===== config.mk =====
export PLATFORM = ihp-sg13g2
export DESIGN_NAME = delay_sched
export DESIGN_NICKNAME = d
export VERILOG_FILES = /design/src/rtl/delay_sched.sv
export SDC_FILE = /design/constraint.sdc
export NUM_CORES = 1
export LEC_CHECK = 0
export BUFFER_PORTS_ARGS = -buffer_cell sg13g2_buf_2
export CELL_PAD_IN_SITES_DETAIL_PLACEMENT = 1
export CELL_PAD_IN_SITES_GLOBAL_PLACEMENT = 2
export CORE_ASPECT_RATIO = 1.2
export CORE_MARGIN = 22
export CORE_UTILIZATION = 38
export CTS_CLUSTER_DIAMETER = 50
export DETAILED_ROUTE_END_ITERATION = 7
export GPL_TIMING_DRIVEN = 0
export PLACE_DENSITY_LB_ADDON = 0.1
export SYNTH_ARGS = -nofsm -noshare
export SYNTH_HDL_FRONTEND = slang
export SYNTH_SLANG_ARGS = --single-unit

===== constraint.sdc =====
create_clock -name clk -period 2.5 [get_ports clk]
set_input_delay 0.25 -clock clk [delete_from_list [all_inputs] [get_ports clk]]
set_output_delay 0.25 -clock clk [all_outputs]
set_load 0.005 [all_outputs]

===== src/rtl/delay_sched.sv =====
// delay_sched: shares one saturating delay counter among NREQ
// requesters with round-robin arbitration and grant/done pulses.
module delay_sched #(
  parameter int NREQ  = 4,
  parameter int CBITS = 15,
  parameter int N     = 17500
) (
  input  logic                     clk,
  input  logic                     rst,
  input  logic [NREQ-1:0]          req,
  input  logic [NREQ*CBITS-1:0]    len,
  output logic [NREQ-1:0]          gnt,
  output logic [NREQ-1:0]          done,
  output logic                     busy,
  output logic [$clog2(NREQ)-1:0]  owner,
  output logic                     err
);

  localparam int IW = $clog2(NREQ);

  typedef enum logic [1:0] {
    S_IDLE,
    S_RUN,
    S_DONE
  } state_t;

  state_t           r_state;
  state_t           w_nxt;
  logic [CBITS-1:0] r_cnt;
  logic [CBITS-1:0] r_tgt;
  logic [IW-1:0]    r_ptr;
  logic [IW-1:0]    r_owner;
  logic [NREQ-1:0]  r_gnt;
  logic [NREQ-1:0]  r_done;
  logic             r_err;

  logic             w_any;
  logic [IW-1:0]    w_sel;
  logic [IW-1:0]    w_nptr;
  logic [CBITS-1:0] w_len;
  logic [CBITS-1:0] w_tgt;
  logic             w_over;
  logic             w_fin;
  logic [NREQ-1:0]  w_one;

  // Pick the first pending request at or after the rotating pointer.
  always_comb begin
    int v_idx;
    w_any = 1'b0;
    w_sel = '0;
    v_idx = 0;
    for (int i = 0; i < NREQ; i++) begin
      v_idx = int'(r_ptr) + i;
      if (v_idx >= NREQ) v_idx = v_idx - NREQ;
      if (!w_any && req[v_idx]) begin
        w_any = 1'b1;
        w_sel = IW'(v_idx);
      end
    end
  end

  assign w_len  = len[w_sel*CBITS +: CBITS];
  assign w_over = w_len > CBITS'(N);
  assign w_tgt  = w_over ? CBITS'(N) : w_len;
  assign w_nptr = (w_sel == IW'(NREQ-1)) ? '0 : w_sel + 1'b1;
  assign w_fin  = r_cnt >= r_tgt;
  assign w_one  = {{(NREQ-1){1'b0}}, 1'b1};

  // State register.
  always_ff @(posedge clk or negedge rst) begin
    if (!rst) r_state <= S_IDLE;
    else      r_state <= w_nxt;
  end

  // Next-state decode: grant, count out, one done cycle.
  always_comb begin
    w_nxt = r_state;
    unique case (r_state)
      S_IDLE:  if (w_any) w_nxt = S_RUN;
      S_RUN:   if (w_fin) w_nxt = S_DONE;
      S_DONE:  w_nxt = S_IDLE;
      default: w_nxt = S_IDLE;
    endcase
  end

  // Datapath: latch grant parameters, count, and emit pulses.
  always_ff @(posedge clk or negedge rst) begin
    if (!rst) begin
      r_cnt   <= '0;
      r_tgt   <= '0;
      r_ptr   <= '0;
      r_owner <= '0;
      r_gnt   <= '0;
      r_done  <= '0;
      r_err   <= 1'b0;
    end else begin
      r_gnt  <= '0;
      r_done <= '0;
      unique case (r_state)
        S_IDLE: begin
          if (w_any) begin
            r_owner <= w_sel;
            r_tgt   <= w_tgt;
            r_cnt   <= '0;
            r_gnt   <= w_one << w_sel;
            r_ptr   <= w_nptr;
            if (w_over) r_err <= 1'b1;
          end
        end
        S_RUN: begin
          if (w_fin) r_done <= w_one << r_owner;
          else       r_cnt  <= r_cnt + 1'b1;
        end
        default: ;
      endcase
    end
  end

  assign gnt   = r_gnt;
  assign done  = r_done;
  assign busy  = (r_state != S_IDLE);
  assign owner = r_owner;
  assign err   = r_err;

endmodule


==> results by stage, run 1 <==
Synthesis:
- Counting every instance in the synthesized netlist gives ~280.
- The most used flip-flop cell after synthesis is sg13g2_dfrbpq_1.
- For this run, the number of Yosys warnings is 1.
- The synthesized netlist occupies a cell area of a little under 5000 µm².
- A synthesized cell averages 17.29 µm².
- The register area share after synthesis is around 46%.
- The number of nets handed over by synthesis was around 340.
- The register bit count reported by yosys is 45.
- Synthesis instantiated 29 different standard cells from the library.

STA:
- At the pin with the least slew margin, the transition time is 0.3080 ns.
- For the finished layout, the period the worst path requires is roughly 2.3 ns.
- The number of max-slew violations in the final report came to 0.
- The max-fanout violation count is 0.
- The worst path uses around nine tenths of the clock period.
- Derived from the worst setup path, the maximum achievable clock frequency is 0.4368 GHz.
- The final worst setup slack is around 0.21 ns.
- The tightest hold margin is 0.2851 ns.
- The worst max-slew margin expressed relative to the limit is 87.72%.
- The number of hold violations in the final report came to 0.
- The number of setup violations in the final report is 0.
- The clock skew is 0.004825 ns.
- Setup repair after global routing left no endpoint under its margin.

Detailed routing:
- The number of remaining DRC errors is 0.
- Dividing the detail-routed wire length by the instance count gives 29.72 µm.
- The total length of routed wires is 11470 µm.
- The via density per instance is approximately 6.0.
- The detailed router placed between 2000 and 2500 vias in this run.
- The pre-antenna-repair detailed-routing pass consisted of 4 iterations.
- The starting DRC count in detailed routing is 72.
- In this run the remaining antenna-violating nets after routing total 0.

Placed design:
- The worst setup slack after placement is -0.1126 ns.
- At the end of routability-driven placement, the weighted congestion stood at 0.6144.
- The wire-length estimate of the detail-placed layout is 9512 µm.
- The number of port buffers is 77.

Worst setup path:
- STA puts the critical path data arrival time at 2.40 ns.
- The worst setup path is captured at a register.
- STA puts the critical path data required time at 2.61 ns.
- The largest single stage delay on the critical path is 0.28 ns.
- The startpoint kind of the worst setup timing path is a register.
- The slowest stage of the critical path is the sg13g2_mux4_1 cell.
- By startpoint and endpoint, the worst setup path is classified as reg -> reg.
- The dominant cell type by count on the critical path is sg13g2_buf_2.
- Of all nets on the critical path, the largest fanout is 8.
- The buffers plus inverters on the worst setup path is 4.
- Traced cell by cell, the critical path runs through nand2_1 > nand3_1 > a21oi_1 > buf_2 > buf_2 > buf_2 > buf_2 > mux4_1 > nor3_1 > o21ai_1 > a21oi_1 > a21o_1.
- The top cell family by delay on the critical path is compound AO/OA/AOI/OAI gates.

Clock network:
- For this design, the sink count on the clock tree is 45.
- The clock tree root driver cell is sg13g2_buf_4.
- The clock latency of the later-clocked register in the worst-skew pair is about 0.23 ns.
- The TritonCTS buffer count is 9.
- TritonCTS built the clock tree.
- The number of levels the H-tree was split into is 3.
- The buffer depth of the longest clock path is 2.
- Clock-pin slew was measured on the worst setup and hold paths at 0.05 ns.

GRT:
- The number of antenna violations at the first check in global routing is 0.
- The first-pass GRT wire length is 17580 µm.
- The global-route total usage across every layer is 6.530%.
- The number of global-route vias before repair is 2571.
- For this run the aggregate overflow at the end of global routing stands at 0.
- The pin count of the biggest net entering global routing is 9.

Cells and area:
- The total inserted antenna cells is 0.
- In the layout the commonest cells are 82 x sg13g2_buf_2, 45 x sg13g2_dfrbpq_1, 30 x sg13g2_inv_1.
- The most frequent standard cell in the layout excluding fill and tap cells is sg13g2_buf_2.
- Measured on the finished design, the core utilization comes to 46.85%.
- The final net count is approximately 450.
- Across the whole layout, storage elements account for 2205 µm².
- In the final layout, the multi-input gates occupy about 2300 µm².
- Cells with a size suffix above 1 make up 24.09% of the layout.
- The count of filler cells inserted in the layout is 867.
- The area overhead of the layout relative to synthesis is 20.54%.

Floorplan:
- The die covers 24520 µm².
- During I/O placement, the number of pins put on the boundary was 78.
- The effective utilization at floorplan is 38.86%.
- The height of the die is 167.2 µm.
- The count of standard-cell rows is 32.
- The well tap count is 0.
- The die is 146.7 µm wide.
- After floorplanning, the core was sized to cover 12370 µm².

Pwr:
- The analysis attributes to cell leakage a power of 404.0 nW.
- The power per unit of standard cell area is 448.4 nW/µm².
- The worst voltage drop across the vdd grid is 0.003185 V.

Worst hold path:
- The worst hold path belongs to the class reg -> reg.

Run status:
- The run finished with clean final reports.

Job:
- The number of violations of the max-capacitance limit is 0.
==> routing by layer <==
| layer | up-vias | track usage, % | wire length [µm] |
|---|---|---|---|
| Metal5 | - | 0 | 0 |
| Metal4 | 0 | 0 | 65 |
| Metal3 | 12 | 10.94 | 5527 |
| Metal2 | 1057 | 15.69 | 5877 |
| Metal1 | 1250 | - | - |
==> power by group <==
part / internal [mW] / total (mW) / switching, mW
clock network: 0.136 / 0.295 / 0.159
logic: 0.478 / 0.939 / 0.461
registers: 1.26 / 1.36 / 0.103
total: 1.87 / 2.60 / 0.723
==> path summary, 6_finish.rpt <==
path,start,depth (start not counted),slack [ns],to
worst max-delay path,r_ptr[1]$_DFFE_PN0P_,12,0.21,r_tgt[0]$_DFFE_PN0P_
worst min-delay path,owner[0]$_DFFE_PN0P_,1,0.29,done[0]$_DFF_PN0_
worst max register to register,r_ptr[1]$_DFFE_PN0P_,12,0.21,r_tgt[0]$_DFFE_PN0P_
worst min register to register,owner[0]$_DFFE_PN0P_,1,0.29,done[0]$_DFF_PN0_
max in group asynchronous,rst,4,1.58,gnt[1]$_DFF_PN0_
min in group asynchronous,rst,3,0.51,r_cnt[9]$_DFFE_PN0P_
==> area by class of cell <==
| type | count | share of cell area, % |
|---|---|---|
| inverter | 27 | 2.537 |
| timing repair buffer | 96 | 14.50 |
| buffer | 12 | 1.879 |
| sequential | 45 | 38.05 |
| multi-input combinational | 194 | 40.49 |
| clock buffer | 9 | 2.255 |
| clock inverter | 3 | 0.2819 |
==> cells in the mapped netlist (2+ instances only) <==
| library cell | count | share of area, % |
|---|---|---|
| sg13g2_inv_1 | 27 | 3.1 |
| sg13g2_nand3b_1 | 4 | 1.1 |
| sg13g2_buf_1 | 8 | 1.2 |
| sg13g2_nand2b_1 | 14 | 2.6 |
| sg13g2_a22oi_1 | 9 | 2.0 |
| sg13g2_nor2_1 | 15 | 2.3 |
| sg13g2_and4_1 | 4 | 1.2 |
| sg13g2_buf_2 | 3 | 0.57 |
| sg13g2_and2_1 | 13 | 2.5 |
| sg13g2_dfrbpq_1 | 45 | 46 |
| sg13g2_a221oi_1 | 3 | 0.91 |
| sg13g2_or4_1 | 2 | 0.60 |
| sg13g2_mux2_1 | 2 | 0.76 |
| sg13g2_nor3_1 | 8 | 1.5 |
| sg13g2_a21o_1 | 8 | 2.1 |
| sg13g2_a21oi_1 | 17 | 3.2 |
| sg13g2_or3_1 | 5 | 1.3 |
| sg13g2_nor2b_1 | 7 | 1.3 |
| sg13g2_nand2_1 | 18 | 2.7 |
| sg13g2_nand4_1 | 2 | 0.45 |
| sg13g2_nor4_1 | 3 | 0.68 |
| sg13g2_nand3_1 | 5 | 0.94 |
| sg13g2_mux4_1 | 15 | 12 |
| sg13g2_xnor2_1 | 9 | 2.7 |
| sg13g2_o21ai_1 | 28 | 5.3 |
==> timing repair <==
item | CTS | global route
setup buffers | 0 | 0
hold buffers | 0 | 0
gates resized for setup | 1 | 1
endpoints found under the setup margin | 3 | 11
pin swaps | 0 | 0
==> kinds of logic (layout without fill, tap and decap cells) <==
group	count (synthesis)	in the layout	share of synthesized area, %
xor gates and xnor gates	10	10	3.020
DFF	45	45	45.87
buffers and inverters	39	147	5.323
muxes	17	17	12.65
AOI/OAI and AO/OA	65	65	13.55
and+or+nand+nor	102	102	19.59
==> registers in the layout, indices dropped and copies added (netlist names) <==
register,cells
done,4
err,1
gnt,4
owner,2
r_cnt,15
r_ptr,2
r_state,2
r_tgt,15
==> through the flow <==
stage               cells  setup TNS, ns  power [mW]  area [µm²]
floorplan             278              0       2.028        4806
global placement      355              0       2.258        5505
detailed placement    374        -0.8138       2.323        5643
CTS                   386              0       2.623        5792
global route          386              0       2.758        5793
finish                386              0       2.598        5793
Power figures use the tool's default switching activity.
==> run 2: changes to the inputs <==
--- a/config.mk
+++ b/config.mk
@@ -5,16 +5,17 @@
 export SDC_FILE = /design/constraint.sdc
 export NUM_CORES = 1
 export LEC_CHECK = 0
+export ABC_AREA = 1
 export BUFFER_PORTS_ARGS = -buffer_cell sg13g2_buf_2
 export CELL_PAD_IN_SITES_DETAIL_PLACEMENT = 1
 export CELL_PAD_IN_SITES_GLOBAL_PLACEMENT = 2
 export CORE_ASPECT_RATIO = 1.2
 export CORE_MARGIN = 22
-export CORE_UTILIZATION = 38
+export CORE_UTILIZATION = 36
 export CTS_CLUSTER_DIAMETER = 50
 export DETAILED_ROUTE_END_ITERATION = 7
 export GPL_TIMING_DRIVEN = 0
-export PLACE_DENSITY_LB_ADDON = 0.1
+export PLACE_DENSITY_LB_ADDON = 0.05
 export SYNTH_ARGS = -nofsm -noshare
 export SYNTH_HDL_FRONTEND = slang
 export SYNTH_SLANG_ARGS = --single-unit
==> run 2 against run 1 <==
Die area up 11%. Clock skew down 0.00082 ns. Wire length up 16%. Power down 46%. Global-route usage up 0.40 points. Critical path type unchanged.
==> results by stage, run 2 <==
Synthesis:
- In this run the biggest area consumer among cell types represents 41.76% of the synthesized area.
- The biggest area contributor in the post-synthesis netlist is sg13g2_dfrbpq_1.
- Ranked by total cell area, the synthesized netlist is headed by sg13g2_dfrbpq_1 42%, sg13g2_nand2_1 13%, sg13g2_nor2_1 8.0%, sg13g2_a22oi_1 5.1%, sg13g2_inv_1 4.3%.
- Synthesis produced a netlist whose cell count is 398.
- The synthesized netlist net count is 464.
- The netlist uses 29 different library cells.
- For this run, the number of Yosys warnings is 1.
- The register area share after synthesis is 41.76%.
- In this run, synthesis produced a sequential element count of 45.
- The post-synth design cell area is 5280 µm².
- Counting instances in the post-synthesis netlist gives the leading cell types as 92 x sg13g2_nand2_1, 58 x sg13g2_nor2_1, 45 x sg13g2_dfrbpq_1, 42 x sg13g2_inv_1, 25 x sg13g2_a22oi_1.
- A synthesized cell averages 13.27 µm².
- Yosys instantiated no cell more often than sg13g2_nand2_1.
- The leading register cell type out of synthesis is sg13g2_dfrbpq_1.

Clock network:
- The tree is rooted in a sg13g2_buf_4.
- The buffer depth of the longest clock path is 2.
- The tree built by TritonCTS fans out to 45 sinks.
- Clock tree synthesis inserted a total of 9 buffers.
- The number of levels the H-tree was split into is 3.
- The clock latency of the later-clocked register in the worst-skew pair is 0.23 ns.
- The post-CTS clock slew at the launch and capture registers of the worst setup and hold paths is 0.04 ns.
- The clock tree from TritonCTS is built.

Worst setup path:
- The minimum setup slack among reg-to-reg paths is 0.18 ns.
- The top cell family by delay on the critical path is simple AND/OR/NAND/NOR gates.
- The critical path contains buffers and inverters numbering 8 combined.
- The startpoint kind of the worst setup timing path is a register.
- In this run the worst path has a maximum fanout of 8.
- The arrival time of data at the critical path endpoint is 2.44 ns.
- The critical path data required time is 2.62 ns.
- The longest individual stage delay on the worst path is 0.22 ns.
- Among the stages of the critical path, the cell type that occurs most often is sg13g2_nand2_2.
- The setup path with the least slack is of type reg -> reg.
- The slowest cell on the critical path is sg13g2_dfrbpq_2.
- The category of the worst setup path capture point is a register.

Detailed routing:
- Wires add up to between 10000 and 15000 µm.
- The routed length per placed instance is 25.30 µm.
- The via density per instance is 5.556.
- The residual antenna-violating net count after detailed routing is 0.
- The detailed router finished its first iteration with 109 violations.
- For this run, design rule violations remaining after detail routing come to 0.
- Summing over every cut layer, the via total after detailed routing is around 3000.
- Before antenna repair, the detailed router went through 4 iterations.

Cells and area:
- The layout has about 1100 filler cells.
- In the final layout, the registers with the most flip-flops are r_cnt x15, r_tgt x15.
- The final net count is between 500 and 600.
- The finished layout holds 525 standard cells, fillers aside.
- The total inserted antenna cells is 0.
- The area overhead of the layout relative to synthesis is 22.71%.
- In the final layout, the multi-input gates occupy 2611 µm².
- The final design area excluding fillers is 6479 µm².
- The register cell area after layout is roughly 2200 µm².
- The share of layout cells above drive strength 1 is 27.62%.
- The library cells used most frequently in the layout, excluding fill and tap cells, are 87 x sg13g2_nand2_1, 82 x sg13g2_buf_2, 57 x sg13g2_nor2_1.
- The most frequent standard cell in the layout excluding fill and tap cells is sg13g2_nand2_1.

Floorplan:
- The number of top-level pins is about 80.
- The well tap count is 0.
- The total core area is 14190 µm².
- Measured along the y axis, the die boundary spans 176.7 µm.
- The floorplan step defined a die boundary enclosing 27300 µm².
- For this configuration, the core starts out at a cell density of a little under two fifths.
- The count of standard-cell rows is 34.
- The width of the chip is about 150 µm.

STA:
- The max-fanout violation count is 0.
- Between clock sinks in the finished design, the worst skew comes to between 0.004 and 0.005 ns.
- Subtracting the final worst setup slack from the clock period gives 2.321 ns.
- The number of max-slew violations in the final report is 0.
- Setup total negative slack on the finished layout was measured at 0 ns.
- In this run the tightest slew margin relative to its limit is 90.24%.
- The number of hold violations in the final report came to 0.
- For the pin with the worst max-slew slack, the measured transition is 0.2448 ns.
- The final worst setup slack is between 0.15 and 0.2 ns.
- The maximum clock frequency is 0.4309 GHz.
- The number of setup violations in the final report is 0.
- The final worst-path cycle share is 92.83%.

Pwr:
- Dividing total power by cell area gives a power density of roughly 210 nW/µm².
- The static leakage power is 461.0 nW.
- VDD sags by at most 0.004402 V.
- After layout, the design draws a total of 1.391 mW.

Placed design:
- The weighted congestion at the end of routability-driven global placement is 0.5742.
- The cell count after placement is roughly 500.
- The placed instances occupy a cell area of between 6000 and 7000 µm².
- The worst setup slack after placement is -0.3560 ns.
- The number of port buffers is a little under 80.
- Detailed placement ended at an HPWL of 11130 µm.

GRT:
- The number of global-route vias before repair is 3315.
- The first global-routing pass estimated 21300 µm of wire.
- Entering global routing, the biggest net connects 9 pins.
- The number of antenna violations at the first check in global routing was 0.
- The total congestion overflow is 0.
- The global-route total usage across every layer is under 10%.

Job:
- The number of violations of the max-capacitance limit is 0.

Worst hold path:
- The tightest min-delay check is of the reg -> reg type.

Run status:
- The flow ran to the end, and the final reports show no timing, DRC or antenna violations.
==> run 2: cell count changes after synthesis, moves of 16 or more <==
| cell | previous run | this run |
|---|---|---|
| sg13g2_nand3_1 | 5 | 23 |
| sg13g2_a22oi_1 | 9 | 25 |
| sg13g2_nand2_1 | 18 | 92 |
| sg13g2_o21ai_1 | 28 | 8 |
| sg13g2_nor2_1 | 15 | 58 |
| sg13g2_nand2_2 | 1 | 17 |
==> run 2: layer usage <==
metal	vias to the layer above	wire (µm)	global-route usage, %	part of all wire (%)
Metal4	0	89	0	0.67
Metal2	1318	6668	16.43	50
Metal3	15	6527	11.81	49
Metal1	1584	-	-	-
Metal5	-	0	0	0
==> run 2: power by group <==
part | total (mW) | switching (mW) | internal (mW)
Clock | 0.293 | 0.157 | 0.136
Sequential | 0.939 | 0 | 0.939
Combinational | 0.159 | 0.0830 | 0.0765
==> run 2: area by class of cell <==
type / count / area share, %
sequential: 45 / 34.05
buffer: 14 / 3.864
clock buffer: 9 / 2.016
inverter: 43 / 3.640
timing repair buffer: 115 / 15.88
multi-input combinational: 296 / 40.30
clock inverter: 3 / 0.2520
==> run 2: worst register-to-register path, delay by kind of cell (launching register included) <==
kind                      cells  stage delay (ns)
and+or+nand+nor              19             1.08
buffers and inverters         8             0.77
DFF                           1             0.22
xor gates and xnor gates      1             0.14
==> run 2: final timing paths <==
check                                      from              endpoint  cells past startpoint
max reg2reg                r_ptr[0]$_DFFE_PN0P_  r_tgt[5]$_DFFE_PN0P_                     28
min reg2reg                     err$_DFFE_PN0P_       err$_DFFE_PN0P_                      1
max                        r_ptr[0]$_DFFE_PN0P_  r_tgt[5]$_DFFE_PN0P_                     28
min in group asynchronous                   rst  r_cnt[4]$_DFFE_PN0P_                      2
min                             err$_DFFE_PN0P_       err$_DFFE_PN0P_                      1
max in group asynchronous                   rst  r_cnt[8]$_DFFE_PN0P_                      3
==> run 2: logic make-up after synthesis <==
group	synth area share, %
flip-flops	41.76
buffers and inverters	9.211
AO/OA/AOI/OAI	11.53
AND/OR/NAND/NOR	36.95
XOR/XNOR	0.5499
==> run 2: timing repair <==
action / 4_1_cts / 5_1_grt
hold buffers: 0 / 0
setup buffers: 4 / 12
setup endpoints to repair: 12 / 13
resized for setup: 6 / 17
pin swaps: 3 / 12
hold endpoints to repair: 0 / 0
gates cloned: 0 / 0
==> run 2: metrics by stage <==
step	util [%]	hold slack, ns
3_3_place_gp	42.14	0.2731
2_1_floorplan	-	0.2709
3_5_place_dp	43.26	0.2809
6_report	45.67	0.2866
5_1_grt	45.67	0.3077
4_1_cts	44.60	0.2904
==> run 3: changes to the inputs <==
--- a/config.mk
+++ b/config.mk
@@ -5,13 +5,12 @@
 export SDC_FILE = /design/constraint.sdc
 export NUM_CORES = 1
 export LEC_CHECK = 0
-export ABC_AREA = 1
 export BUFFER_PORTS_ARGS = -buffer_cell sg13g2_buf_2
 export CELL_PAD_IN_SITES_DETAIL_PLACEMENT = 1
 export CELL_PAD_IN_SITES_GLOBAL_PLACEMENT = 2
 export CORE_ASPECT_RATIO = 1.2
 export CORE_MARGIN = 22
-export CORE_UTILIZATION = 36
+export CORE_UTILIZATION = 38
 export CTS_CLUSTER_DIAMETER = 50
 export DETAILED_ROUTE_END_ITERATION = 7
 export GPL_TIMING_DRIVEN = 0
==> run 3 against run 2 <==
Clock power rose by 2%. Setup slack improved by 0.090 ns. Critical path depth fell by 16. Cell area fell by 11%. Hold slack improved by 0.0014 ns. Power rose by 87%. Via count fell by 20%.
==> results by stage, run 3 (same netlist as run 1, synthesis figures left out) <==
Clock network:
- The clock reaches the later pin of the worst-skew pair after 0.23 ns.
- The TritonCTS buffer count is 9.
- The clock tree synthesis step divided the H-tree into 3 levels.
- No sink is reached through more buffers than the 2 on the longest clock path.
- TritonCTS built the clock tree.
- The post-CTS setup-driven buffer insertion count is 0.
- The cell sitting at the root of the clock tree is a sg13g2_buf_4.
- The count of hold-fix buffers inserted at cts is 0.
- After clock tree synthesis, the clock-pin slew on the worst setup and hold paths is 0.05 ns.
- The tree built by TritonCTS fans out to 45 sinks.

Detailed routing:
- The routed design uses between 100 and 150 µm of Metal4 wire.
- In this run, the number of DRC markers left after iteration 0 of detailed routing was 99.
- In the routed design, unresolved DRC markers number 0.
- Detailed routing inserted a total of 2326 vias.
- The routed length per placed instance is 30.02 µm.
- Before antenna repair, the detailed router went through 4 iterations.
- The highest signal layer in the routed design is Metal4.
- The Metal2 wire length is around 6200 µm.
- The via density per instance is approximately 6.
- In the detailed route, the total length drawn on Metal3 is 5240 µm.
- The residual antenna-violating net count after detailed routing is 0.
- After detailed routing, the total wire length is 11590 µm.

Cells and area:
- The final net count is 451.
- The area overhead of the layout relative to synthesis is 20.65%.
- The repair_antennas step left the layout with diodes totalling 0.
- With fillers left out, the area of the finished cells amounts to 5799 µm².
- The post-route non-filler standard cell count is 386.
- In the final layout, the registers with the most flip-flops are r_cnt x15, r_tgt x15.
- Cells with a size suffix above 1 make up 24.35% of the layout.
- The most frequent standard cell in the layout excluding fill and tap cells is sg13g2_buf_2.
- The count of filler cells inserted in the layout is 870.
- The post-layout utilization of the core is 46.89%.
- In the layout the commonest cells are 82 x sg13g2_buf_2, 45 x sg13g2_dfrbpq_1, 30 x sg13g2_inv_1.

Worst setup path:
- The critical path crosses 12 cells after its start point.
- The longest individual stage delay on the worst path is 0.29 ns.
- The critical path data required time is 2.61 ns.
- The dominant cell type by count on the critical path is sg13g2_buf_2.
- The worst setup path is launched from a register.
- Data arrives at the worst endpoint at 2.35 ns.
- In this design, the largest share of critical-path delay is due to buffers and inverters.
- The critical path contains buffers and inverters numbering 4 combined.
- The critical path goes through nand2_1 > nand3_1 > a21oi_2 > buf_2 > buf_2 > buf_2 > buf_2 > mux4_1 > nor3_1 > o21ai_1 > a21oi_1 > a21o_1.
- The category of the worst setup path capture point is a register.
- The slowest cell on the critical path is sg13g2_mux4_1.
- The worst setup path category is reg -> reg.
- The worst register-to-register path has a depth of 12.
- Of all nets on the critical path, the largest fanout is 8.

STA:
- The number of setup violations in the final report is 0.
- The final worst-path cycle share is 89.24%.
- The max-fanout violation count is 0.
- The number of max-slew violations in the final report is 0.
- The minimum clock period after layout is 2.231 ns.
- The tightest hold margin is 0.2880 ns.
- The clock skew is 0.006331 ns.
- Based on the critical path, the design can be clocked at up to about 0.45 GHz.
- The total negative slack is 0 ns.
- The number of hold violations in the final report is 0.
- Setup repair after global routing left no endpoint under its margin.
- In this run the tightest slew margin relative to its limit is 87.07%.
- The final worst setup slack is 0.2689 ns.
- At the pin with the least slew margin, the transition time is approximately 0.32 ns.

GRT:
- The total congestion overflow is 0.
- The number of antenna violations at the first check in global routing is 0.
- Entering global routing, the biggest net connects 9 pins.
- Global routing used approximately 6.6% of the available tracks across all layers.
- The number of global-route vias before repair is 2540.
- The first global-routing pass estimated 17620 µm of wire.

Floorplan:
- After floorplanning, the core was sized to cover about 12000 µm².
- The die covers 24520 µm².
- The width of the chip is 146.7 µm.
- The effective utilization at floorplan is 38.86%.
- The count of standard-cell rows is 32.
- The height of the die is 167.2 µm.
- The number of top-level pins is 78.
- The well tap count is 0.

Worst hold path:
- The worst hold path stage count is 1.
- The min-delay analysis places its worst path in the category reg -> reg.

Placed design:
- Summing all placed instances gives a cell area of between 5000 and 6000 µm².
- Summed over all nets, the half-perimeter wirelength after detailed placement is 9620 µm.
- Input and output buffers added on the ports amount to 77.
- Counting tap cells, the placed design contains a total of 374 instances.
- Prior to clock tree synthesis, the placed netlist has a worst setup slack of -0.1553 ns.
- Routability-driven placement finished with a final weighted congestion of 0.5967.

Pwr:
- The power per unit of standard cell area is 449.6 nW/µm².
- The total chip power is roughly 2.6 mW.
- For this design the static power due to leakage is 404.9 nW.
- The worst voltage drop across the vdd grid is between 0.002 and 0.0025 V.

Job:
- The number of violations of the max-capacitance limit is 0.

Run status:
- The flow ran to the end, and the final reports show no timing, DRC or antenna violations.
## run 3: changes by cell type in the layout (fill, tap and decap cells not counted), sizes merged, moves of 8 or more
cell	change
xnor2	+8
nand3	-18
nor3	-9
buf	-21
a22oi	-16
mux4	+15
inv	-16
o21ai	+20
and2	+9
nor2	-50
nand2	-90
## run 3: final cells by class
type                    count  area (µm²)  area share [%]
repair buffers             96       840.1           14.49
multi-input cells         194        2351           40.55
inverters                  27       147.0           2.534
clock buffers               9       130.6           2.253
flip-flops and latches     45        2205           38.02
plain buffers              12       108.9           1.877
clock inverters             3       16.33          0.2816
## run 3: repair_timing
item,CTS,global route
pin swaps,0,0
resized for setup,1,2
setup endpoints to repair,11,12
## run 3: power breakdown
group          internal, mW  total, mW  switching [mW]
logic                 0.479      0.948           0.469
clock network         0.136      0.299           0.163
registers              1.26       1.36          0.0998
## run 3: final timing paths
kind,start,end,slack (ns)
max,r_ptr[1]$_DFFE_PN0P_,r_tgt[1]$_DFFE_PN0P_,0.27
min,owner[0]$_DFFE_PN0P_,done[0]$_DFF_PN0_,0.29
max reg2reg,r_ptr[1]$_DFFE_PN0P_,r_tgt[1]$_DFFE_PN0P_,0.27
min reg2reg,owner[0]$_DFFE_PN0P_,done[0]$_DFF_PN0_,0.29
max in group asynchronous,rst,r_tgt[6]$_DFFE_PN0P_,1.78
min in group asynchronous,rst,r_tgt[9]$_DFFE_PN0P_,0.43
## run 3: worst reg2reg max path: cells and delay by family, from the launching register on
kind / cells / stage delay (ns)
AND/OR/NAND/NOR: 3 / 0.38
AO/OA/AOI/OAI: 4 / 0.56
multiplexers: 1 / 0.29
buffers and inverters: 4 / 0.66
flip-flops: 1 / 0.23
## run 3: metal layers
| layer | track usage [%] | vias up |
|---|---|---|
| Metal1 | - | 1246 |
| Metal5 | 0 | - |
| Metal2 | 16.39 | 1053 |
| Metal4 | 0.05638 | 0 |
| Metal3 | 10.59 | 27 |
